$ cat src/rtl/common_pkg.sv
// Shared types for the memory stage: execute/memory bundles, memory op set,
// bus size encodings, FSM states and op-classification helpers.
package common;

  typedef enum logic [3:0] {
    OP_NONE, OP_LB, OP_LH, OP_LW, OP_LD, OP_LBU, OP_LHU, OP_LWU,
    OP_SB, OP_SH, OP_SW, OP_SD
  } mem_op_t;

  typedef struct packed {
    mem_op_t    mem_op;
    logic       regwrite;
    logic       csr_we;
  } ctl_t;

  typedef struct packed {
    logic [63:0] pc;
    ctl_t        ctl;
    logic [4:0]  dst;
    logic [63:0] result;
    logic [63:0] mem_addr;
    logic [11:0] csr_addr;
    logic [63:0] csr_result;
    logic        stall;
  } execute_data_t;

  typedef struct packed {
    logic [63:0] pc;
    ctl_t        ctl;
    logic [4:0]  dst;
    logic [63:0] result;
    logic [11:0] csr_addr;
    logic [63:0] csr_result;
    logic        misalign;
  } memory_data_t;

  localparam logic [2:0] MSIZE1 = 3'd0;
  localparam logic [2:0] MSIZE2 = 3'd1;
  localparam logic [2:0] MSIZE4 = 3'd2;
  localparam logic [2:0] MSIZE8 = 3'd3;

  typedef enum logic [1:0] {IDLE, REQ, WAIT} mem_state_t;

  function automatic logic is_load(input mem_op_t op);
    return op inside {OP_LB, OP_LH, OP_LW, OP_LD, OP_LBU, OP_LHU, OP_LWU};
  endfunction

  function automatic logic is_store(input mem_op_t op);
    return op inside {OP_SB, OP_SH, OP_SW, OP_SD};
  endfunction

  function automatic logic [2:0] op_size(input mem_op_t op);
    case (op)
      OP_LH, OP_LHU, OP_SH: return MSIZE2;
      OP_LW, OP_LWU, OP_SW: return MSIZE4;
      OP_LD, OP_SD:         return MSIZE8;
      default:              return MSIZE1;
    endcase
  endfunction

  function automatic logic misaligned(input mem_op_t op, input logic [2:0] a);
    case (op_size(op))
      MSIZE2:  return a[0];
      MSIZE4:  return a[1:0] != 2'b00;
      MSIZE8:  return a != 3'b000;
      default: return 1'b0;
    endcase
  endfunction

endpackage

$ cat src/rtl/memory_access_lane.sv
// Byte-lane steering for the memory stage: store strobe/data shifting and
// load extraction with sign or zero extension. Purely combinational.
module mem_lane
  import common::*;
#(
  parameter int DATA_W = 64
) (
  input  mem_op_t           op,
  input  logic [2:0]        offset,
  input  logic [DATA_W-1:0] store_val,
  input  logic [DATA_W-1:0] load_word,
  output logic [2:0]        size,
  output logic [7:0]        strobe,
  output logic [DATA_W-1:0] store_data,
  output logic [DATA_W-1:0] load_val
);

  logic [DATA_W-1:0]        shifted;
  logic signed [7:0]        byte_s;
  logic signed [15:0]       half_s;
  logic signed [31:0]       word_s;
  logic signed [DATA_W-1:0] ext_s;

  always_comb begin
    size       = op_size(op);
    strobe     = 8'h00;
    store_data = '0;
    if (is_store(op)) begin
      store_data = store_val << {offset, 3'b000};
      case (size)
        MSIZE1:  strobe = 8'h01 << offset;
        MSIZE2:  strobe = 8'h03 << offset;
        MSIZE4:  strobe = 8'h0F << offset;
        default: strobe = 8'hFF;
      endcase
    end
  end

  // Load path: bring the addressed byte to lane 0, then extend per op.
  always_comb begin
    shifted  = load_word >> {offset, 3'b000};
    byte_s   = shifted[7:0];
    half_s   = shifted[15:0];
    word_s   = shifted[31:0];
    ext_s    = '0;
    load_val = '0;
    case (op)
      OP_LB:   begin ext_s = byte_s; load_val = ext_s; end
      OP_LH:   begin ext_s = half_s; load_val = ext_s; end
      OP_LW:   begin ext_s = word_s; load_val = ext_s; end
      OP_LBU:  load_val = DATA_W'(shifted[7:0]);
      OP_LHU:  load_val = DATA_W'(shifted[15:0]);
      OP_LWU:  load_val = DATA_W'(shifted[31:0]);
      OP_LD:   load_val = shifted;
      default: load_val = '0;
    endcase
  end

endmodule

$ cat src/rtl/memory_access.sv
// Memory stage: issues data-bus requests for loads/stores, stalls upstream while
// a transaction is outstanding. MEM_MISALIGN_CHECK_EN enables misalign trapping.
module memory_access
  import common::*;
#(
  parameter int ADDR_W = 64,
  parameter int DATA_W = 64
) (
  input  logic              clk,
  input  logic              reset,
  input  execute_data_t     dataE,
  input  logic              valid_e,
  output logic              dreq_valid,
  output logic [ADDR_W-1:0] dreq_addr,
  output logic [2:0]        dreq_size,
  output logic [7:0]        dreq_strobe,
  output logic [DATA_W-1:0] dreq_data,
  input  logic              dresp_addr_ok,
  input  logic              dresp_data_ok,
  input  logic [DATA_W-1:0] dresp_data,
  output memory_data_t      dataM,
  output logic              valid_m,
  output logic              stall_m
);

  mem_state_t        state, state_nxt;
  memory_data_t      cap;
  logic [ADDR_W-1:0] cap_addr;
  logic [DATA_W-1:0] load_val;
  logic              live, mem_e, mis_e, accept_mem, done;

  assign live  = valid_e & ~dataE.stall;
  assign mem_e = is_load(dataE.ctl.mem_op) | is_store(dataE.ctl.mem_op);
`ifdef MEM_MISALIGN_CHECK_EN
  assign mis_e = mem_e & misaligned(dataE.ctl.mem_op, dataE.mem_addr[2:0]);
`else
  assign mis_e = 1'b0;
`endif
  assign accept_mem = (state == IDLE) & live & mem_e & ~mis_e;
  assign done = ((state == REQ) & dresp_addr_ok & dresp_data_ok) |
                ((state == WAIT) & dresp_data_ok);

  always_comb begin
    state_nxt = state;
    stall_m   = 1'b0;
    case (state)
      IDLE: begin
        if (accept_mem) begin
          state_nxt = REQ;
          stall_m   = 1'b1;
        end
      end
      REQ: begin
        stall_m = ~done;
        if (done)               state_nxt = IDLE;
        else if (dresp_addr_ok) state_nxt = WAIT;
      end
      WAIT: begin
        stall_m = ~done;
        if (done) state_nxt = IDLE;
      end
      default: state_nxt = IDLE;
    endcase
  end

  assign dreq_valid = (state == REQ);
  assign dreq_addr  = cap_addr;

  mem_lane #(.DATA_W(DATA_W)) u_lane (
    .op         (cap.ctl.mem_op),
    .offset     (cap_addr[2:0]),
    .store_val  (cap.result[DATA_W-1:0]),
    .load_word  (dresp_data),
    .size       (dreq_size),
    .strobe     (dreq_strobe),
    .store_data (dreq_data),
    .load_val   (load_val)
  );

  always_ff @(posedge clk) begin
    if (reset) state <= IDLE;
    else       state <= state_nxt;
  end

  // Request capture: held stable for the whole bus transaction.
  always_ff @(posedge clk) begin
    if (accept_mem) begin
      cap.pc         <= dataE.pc;
      cap.ctl        <= dataE.ctl;
      cap.dst        <= dataE.dst;
      cap.result     <= dataE.result;
      cap.csr_addr   <= dataE.csr_addr;
      cap.csr_result <= dataE.csr_result;
      cap.misalign   <= 1'b0;
      cap_addr       <= dataE.mem_addr[ADDR_W-1:0];
    end
  end

  // Writeback register stage.
  always_ff @(posedge clk) begin
    if (reset) begin
      valid_m <= 1'b0;
      dataM   <= '0;
    end else begin
      valid_m <= 1'b0;
      if (done) begin
        valid_m      <= 1'b1;
        dataM        <= cap;
        dataM.result <= is_load(cap.ctl.mem_op) ? 64'(load_val) : 64'd0;
      end else if ((state == IDLE) && live && (!mem_e || mis_e)) begin
        valid_m          <= 1'b1;
        dataM.pc         <= dataE.pc;
        dataM.ctl        <= dataE.ctl;
        dataM.dst        <= dataE.dst;
        dataM.result     <= mis_e ? 64'd0 : dataE.result;
        dataM.csr_addr   <= dataE.csr_addr;
        dataM.csr_result <= dataE.csr_result;
        dataM.misalign   <= mis_e;
      end
    end
  end

endmodule

$ cat config.mk
export PLATFORM = ihp-sg13g2
export DESIGN_NAME = memory_access
export DESIGN_NICKNAME = d
export VERILOG_FILES = /design/src/rtl/common_pkg.sv /design/src/rtl/memory_access_lane.sv /design/src/rtl/memory_access.sv
export SDC_FILE = /design/constraint.sdc
export NUM_CORES = 1
export LEC_CHECK = 0
export BUFFER_PORTS_ARGS = -buffer_cell sg13g2_buf_2
export CAP_MARGIN = 30
export CORE_MARGIN = 22
export CORE_UTILIZATION = 56
export DETAILED_ROUTE_END_ITERATION = 8
export PLACE_DENSITY = 0.84
export SLEW_MARGIN = 20
export SYNTH_ARGS = -nofsm -noshare
export SYNTH_HDL_FRONTEND = slang
export SYNTH_HIERARCHICAL = 1
export SYNTH_SLANG_ARGS = --single-unit
$ cat constraint.sdc
create_clock -name clk -period 2.1 [get_ports clk]
set_input_delay 0.315 -clock clk [delete_from_list [all_inputs] [get_ports clk]]
set_output_delay 0.315 -clock clk [all_outputs]
set_load 0.005 [all_outputs]
Word-level counts from Yosys, hierarchy flattened:

Memories as Yosys holds them, arrays and structs flattened. A register that Yosys moved wholly into a read port is not among the register bits.
Index checks and enable logic that the tools add are counted.

* word-level logic and storage cells: 94
* input port bits: 349
* register bits: 498
* memories: 1
* output and inout port bits: 358
* ROM bits: 32

Memory list
* (no name shown): words 16, bits a word 2, read ports 1, clocked after Yosys merged registers in 1, wr ports 0, RTL line common_pkg.sv:53 `case (op)`

* bitwise gates (word level): 10
* reductions and logical operators: 12
* multiplexer cells: 17
* eq/ne operators: 29
* shifts and indexed selects: 5

Operators by type and width (number)
* $pmux W64 S7: 1
* $mux W216: 2
* $mux W64: 2
* $shl A64 B6 Y64: 1
* $shr A64 B6 Y64: 1
* $eq A4 B3 Y1 const B: 8
* $eq A4 B4 Y1 const B: 8
* $pmux W8 S3: 1
* $eq A4 B2 Y1 const B: 4
* $reduce_bool A7 Y1: 2
* $eq A4 B1 Y1 const B: 2
* $mux W2: 4
* $mux W8: 1
* $reduce_bool A4 Y1: 2
* $shl A1 B3 Y8 const A: 1
* $shl A2 B3 Y8 const A: 1
* $shl A4 B3 Y8 const A: 1
* $and A1 B1 Y1: 6
* $pmux W2 S3: 1
* $mux W4: 1
* $eq A3 B1 Y1 const B: 1
* $eq A3 B2 Y1 const B: 1
* $logic_not A3 Y1: 1
* $mux W1: 3
* other kinds (14): 17

Longest topological paths before layout:

* depth in word-level cells: 7
* depth in mapped cells: 12
* depth with buffers taken out: 7

Cells and area by module:

The synthesis kept the hierarchy.

Modules (own cells, without submodules)
* memory_access: cells an instance 2329, area each 44710.4 µm², times used 1
* mem_lane: cells an instance 624, area each 7489.8 µm², times used 1

Worst setup path before layout:

No wires, ideal clock.

* path kind: flip-flop to flip-flop
* start: reg cap_addr[0], in the netlist dreq_addr[0]
* end: reg dataM[122] (netlist bit)
* stages on the path, launching flop included: 13
* arrival: 1.357 ns
* path slack: 0.609 ns
* setup time: 0.134 ns
* cells stage by stage: dfrbpq_1 -> buf_16 -> buf_16 -> mux2_1 -> mux4_1 -> a22oi_1 -> buf_8 -> nor2b_2 -> buf_8 -> buf_16 -> o21ai_1 -> nand2_1 -> a221oi_1

* word-level cells in the longest chain between the ends: 4

Ends and longest elaborated chain
* start: declaration: RTL line memory_access.sv:28 `logic [ADDR_W-1:0] cap_addr;`
* start signal: assignment: RTL line memory_access.sv:95 `cap_addr <= dataE.mem_addr[ADDR_W-1:0];`
* $shr A64 B6 Y64: RTL line memory_access_lane.sv:41 `shifted = load_word >> {offset, 3'b000};`
* $pmux W64 S7: RTL line memory_access_lane.sv:47 `case (op)`
* named net load_val[45]: RTL line memory_access.sv:29 `logic [DATA_W-1:0] load_val;`
* $mux W64: RTL line memory_access.sv:109 `dataM.result <= is_load(cap.ctl.mem_op) ? 64'(load_val) : 64'd0;`
* $mux W216: RTL line memory_access.sv:106 `if (done) begin`
* end signal: assignment: RTL line memory_access.sv:108 `dataM <= cap;`
* end: declaration: RTL line memory_access.sv:21 `output memory_data_t dataM,`

The timed path passes the listed nets, and every way through them passes these cells.
A chain may end at the register's enable or synchronous reset.

Worst setup path in the final report:

* start: reg cap_addr[0], in the netlist dreq_addr[0]
* end: out dreq_strobe[4]

* word-level cells in the longest chain between the ends: 3
* elaborated cells on any way between the ends: 5
* those cells by class: 3 x shift; 2 x mux

Ends and longest elaborated chain
* $shl A4 B3 Y8, or another cell as far along: RTL line memory_access_lane.sv:33 `MSIZE4: strobe = 8'h0F << offset;`
* $pmux W8 S3 (*): RTL line memory_access_lane.sv:30 `case (size)`
* $mux W8 (*): RTL line memory_access_lane.sv:28 `if (is_store(op)) begin`
* end: declaration: RTL line memory_access.sv:16 `output logic [7:0] dreq_strobe,`

Every way passes the cells marked *; elsewhere a longest branch is shown, timed or not.

==> results.txt <==
----------------------------------------------------
[Floorplan]
  Core area ... ~90000 um^2
  Die area ... 122000 um^2
  Starting Density ... 56.64%
  Die Width ... around 350 um
  Number of well taps ... 0
  Die Span Y ... between 300 and 400 um
  I/O Pins ... about 710
  Num rows ... 80

[Worst setup path]
  Critical path class ... register to output pin
  Reg2reg end ... dataM[132]$_SDFFE_PP0P_
  Cell count of the worst reg-to-reg path ... 8
  Source of the worst register-to-register timing path ... cap[151]$_DFFE_PP_
  Data required time at the worst endpoint ... roughly 1.8 ns
  Critical Path Sink Type ... output pin
  Slack of the worst reg-to-reg path ... about 0.23 ns
  Critical Path Start Type ... register
  Highest fanout seen on the critical path ... 8
  Signal arrival time at the worst endpoint ... ~1.7 ns

[Yosys]
  Post-synth design cell area ... 52200 um^2
  Average cell area after synthesis ... ~18 um^2
  Post-synthesis compound-gate area fraction ... roughly 17%
  Most common flop cell mapped by yosys ... sg13g2_dfrbpq_1
  Mux contribution to synthesized area ... 15.48%
  Largest family of logic cells by synthesized area ... compound AO/OA/AOI/OAI gates
  Synthesized-area fraction occupied by xor and xnor cells ... 0%
  Total number of yosys warnings ... 4
  Simple-gate share of the synthesized area ... between 9 and 10%
  Number of synthesized register bits ... 497
  Number of instances in the synthesized netlist ... 2953
  Post-synth cell types ... 34
  Share of the yosys chip area belonging to registers ... between 40% and 50%

[Drt]
  Detailed-route DRC error count ... 0
  1st-iter DRT viols ... roughly 2600
  Count of nets left with antenna violations after detail routing ... 0
  Per-cell routed wire length ... roughly 34 um
  First-pass detailed-route iteration total ... 5
  Via/cell ratio ... roughly 6.2
  Via count ... between 20000 and 30000
  Final wirelength ... 150200 um

[Timing]
  Post-route minimum period ... between 2 and 2.5 ns
  Setup total negative slack ... 0 ns
  Slew of the pin with the lowest slew margin ... 0.3728 ns
  Remaining max-slew budget at the tightest pin ... 85.13%
  Clock skew ... ~0.013 ns
  Pins over their fanout limit ... 1
  Final cycle utilization of the critical path ... 97.56%
  Maximum clock frequency ... around 0.5 GHz
  Number of hold violations in the final report ... 0
  Number of endpoints failing setup at the final stage ... 0
  Post-Route Hold Slack ... 0.1668 ns
  Number of pins with negative max-slew slack in the final report ... 0

[Placement]
  Number of buffer cells added on primary ports ... approximately 700
  Final weighted congestion in routability-driven placement ... approximately 0.64
  Placed instance count ... 4334
  Dpl hpwl ... about 120000 um

[Global route]
  Initial antenna violation count ... 0
  Maximum number of pins on one net before global-route repair ... 17
  Total Routing Usage GR ... 15.48%
  First-pass GRT wire length ... ~210000 um
  Congestion Overflow GR ... 0
  Number of global-route vias before repair ... around 27000

[Clocking]
  TritonCTS buffer count ... 80
  Clock Tree Root ... sg13g2_buf_16
  TritonCTS clock tree ... done
  Clock transition at path regs ... 0.03 ns
  Cts-stage hold buffer count ... 0
  H-Tree Depth ... 4
  Clock latency of the later-clocked register in the worst-skew pair ... between 0.3 and 0.4 ns
  Largest buffer count on any clock path ... 3
  Clock sinks ... a little under 500

[Power and ir drop]
  Sequential share of power ... a little over half
  Share of power burned in combinational logic ... 18.0%
  PD cells ... ~440 nW/um^2
  Clk network pwr share ... 29.5%
  Switch share ... 21.75%
  Internal ... around 23 mW
  Leak Pwr ... ~2200 nW
  Total net switching power ... about 6.3 mW
  Total power consumption of the routed design ... 28.97 mW
  Maximum resistive drop on vdd ... between 8 and 9 mV

[Cells and area]
  Final instance count without filler cells ... between 4000 and 5000
  Number of nets in the final layout ... around 4800
  Antenna diodes ... 0
  Area added between synthesis and finish ... 24.75%
  Core utilization of the finished layout ... between 70 and 80%
  Share of cells above drive strength 1 ... 19.70%

[Outcome]
  Failing checks ... fanout limit
  Outcome ... finished, violations left

[Worst hold path]
  Type of the worst min-delay path ... input pin to register
  Worst Hold Endpoint ... state[1]$_SDFFE_PP0P_
  Hold path startpoint ... dresp_data_ok
  Number of instances on the worst hold path ... 2

[Run]
  Max-cap violations ... 0

----------------------------------------------------
## worst max-delay path: stages (launching register included)
cell             delay, ns
sg13g2_dfrbpq_2       0.23
sg13g2_buf_4          0.14
sg13g2_buf_4          0.13
sg13g2_nor2b_1        0.32
sg13g2_or2_1          0.15
sg13g2_a22oi_1        0.06
sg13g2_a21oi_1        0.22
sg13g2_buf_2          0.15
## sequential cells by signal, indices dropped and copies added (netlist names)
signal     flops
state          2
valid_m        1
dreq_addr     64
dataM        215
cap          215
## metal layers
| metal | wire length (um) | global-route usage (%) | up-vias |
|---|---|---|---|
| Metal1 | - | - | 13250 |
| Metal2 | 71910 | 37.13 | 12440 |
| Metal3 | 64160 | 23.94 | 1666 |
| Metal4 | 13020 | 2.175 | 103 |
| Metal5 | 1121 | 0.1897 | - |
## logic make-up after synthesis
group	after synthesis
AO/OA/AOI/OAI	947
buffers and inverters	533
flip-flops	497
multiplexers	408
other	3
AND/OR/NAND/NOR	565
## power groups by stage
stage	Clock [mW]	Sequential, mW	Combinational (mW)
2_1_floorplan	0	15.0	3.51
3_3_place_gp	0	15.2	4.92
3_5_place_dp	0	15.3	5.01
4_1_cts	8.59	15.2	5.07
5_1_grt	8.93	15.3	5.58
6_report	8.56	15.2	5.22
## synthesized netlist by cell type (3+ instances only)
cell	n	area share (%)
sg13g2_a21o_1	3	0.073
sg13g2_a21oi_1	411	7.1
sg13g2_a221oi_1	66	1.8
sg13g2_a22oi_1	52	1.1
sg13g2_and2_1	52	0.90
sg13g2_buf_1	77	1.1
sg13g2_buf_16	32	2.8
sg13g2_buf_2	90	1.6
sg13g2_buf_4	79	2.2
sg13g2_buf_8	31	1.4
sg13g2_dfrbpq_1	497	47
sg13g2_inv_1	221	2.3
sg13g2_inv_2	3	0.042
sg13g2_mux2_1	373	13
sg13g2_mux4_1	34	2.5
sg13g2_nand2_1	184	2.6
sg13g2_nand2b_1	18	0.31
sg13g2_nand3_1	8	0.14
sg13g2_nand3b_1	4	0.097
sg13g2_nor2_1	45	0.63
sg13g2_nor2b_1	11	0.19
sg13g2_nor3_1	219	3.8
sg13g2_o21ai_1	415	7.2
sg13g2_or2_1	13	0.23
## how the worst max path moves through the flow
stage,endpoint,cells past startpoint,start,slack [ns]
finish,dreq_strobe[4],7,dreq_addr[0]$_DFFE_PP_,0.05
global route,dreq_strobe[4],7,dreq_addr[0]$_DFFE_PP_,-0.0004
CTS,dreq_data[40],10,dreq_addr[2]$_DFFE_PP_,0.02
detailed placement,cap[156]$_DFFE_PP_,8,dataE[214],0.15
global placement,cap[159]$_DFFE_PP_,8,dataE[214],0.14
floorplan,dataM[122]$_SDFFE_PP0P_,12,dreq_addr[0]$_DFFE_PP_,0.61
## layout by cell type, fill, tap and decap left out, types with 16 or more instances in the layout
cell	netlist	layout
sg13g2_inv_1	221	221
sg13g2_nand2b_1	18	17
sg13g2_buf_4	79	16
sg13g2_buf_1	77	421
sg13g2_nor2_1	45	45
sg13g2_nand2_1	184	184
sg13g2_and2_1	52	52
sg13g2_a21oi_1	411	411
sg13g2_o21ai_1	415	415
sg13g2_buf_16	32	82
sg13g2_nor3_1	219	219
sg13g2_buf_2	90	748
sg13g2_mux4_1	34	34
sg13g2_a221oi_1	66	66
sg13g2_mux2_1	373	373
sg13g2_dfrbpq_1	497	495
sg13g2_tiehi	1	497
sg13g2_a22oi_1	52	52
## final cells by class
cell class / instances / area, um^2
clock buffers: 82 / 3720
clock inverters: 1 / 5.443
fillers: 4145 / 27050
inverters: 224 / 1227
multi-input cells: 1920 / 21910
flip-flops and latches: 497 / 24350
tie cells: 499 / 3622
repair buffers: 1194 / 10290
## through the flow
step / cell area, um^2 / worst slack, ns
4_1_cts: 65050 / 0.01599
3_5_place_dp: 61300 / 0.1529
5_1_grt: 65120 / -0.0003770
6_report: 65120 / 0.05126
2_1_floorplan: 55800 / 0.6091
3_3_place_gp: 61300 / 0.1431
## repair_timing
item,in CTS,in global routing
pin swaps,0,1
setup buffers,0,0
resized for setup,9,21
setup endpoints to repair,46,35
Power figures use the tool's default switching activity.
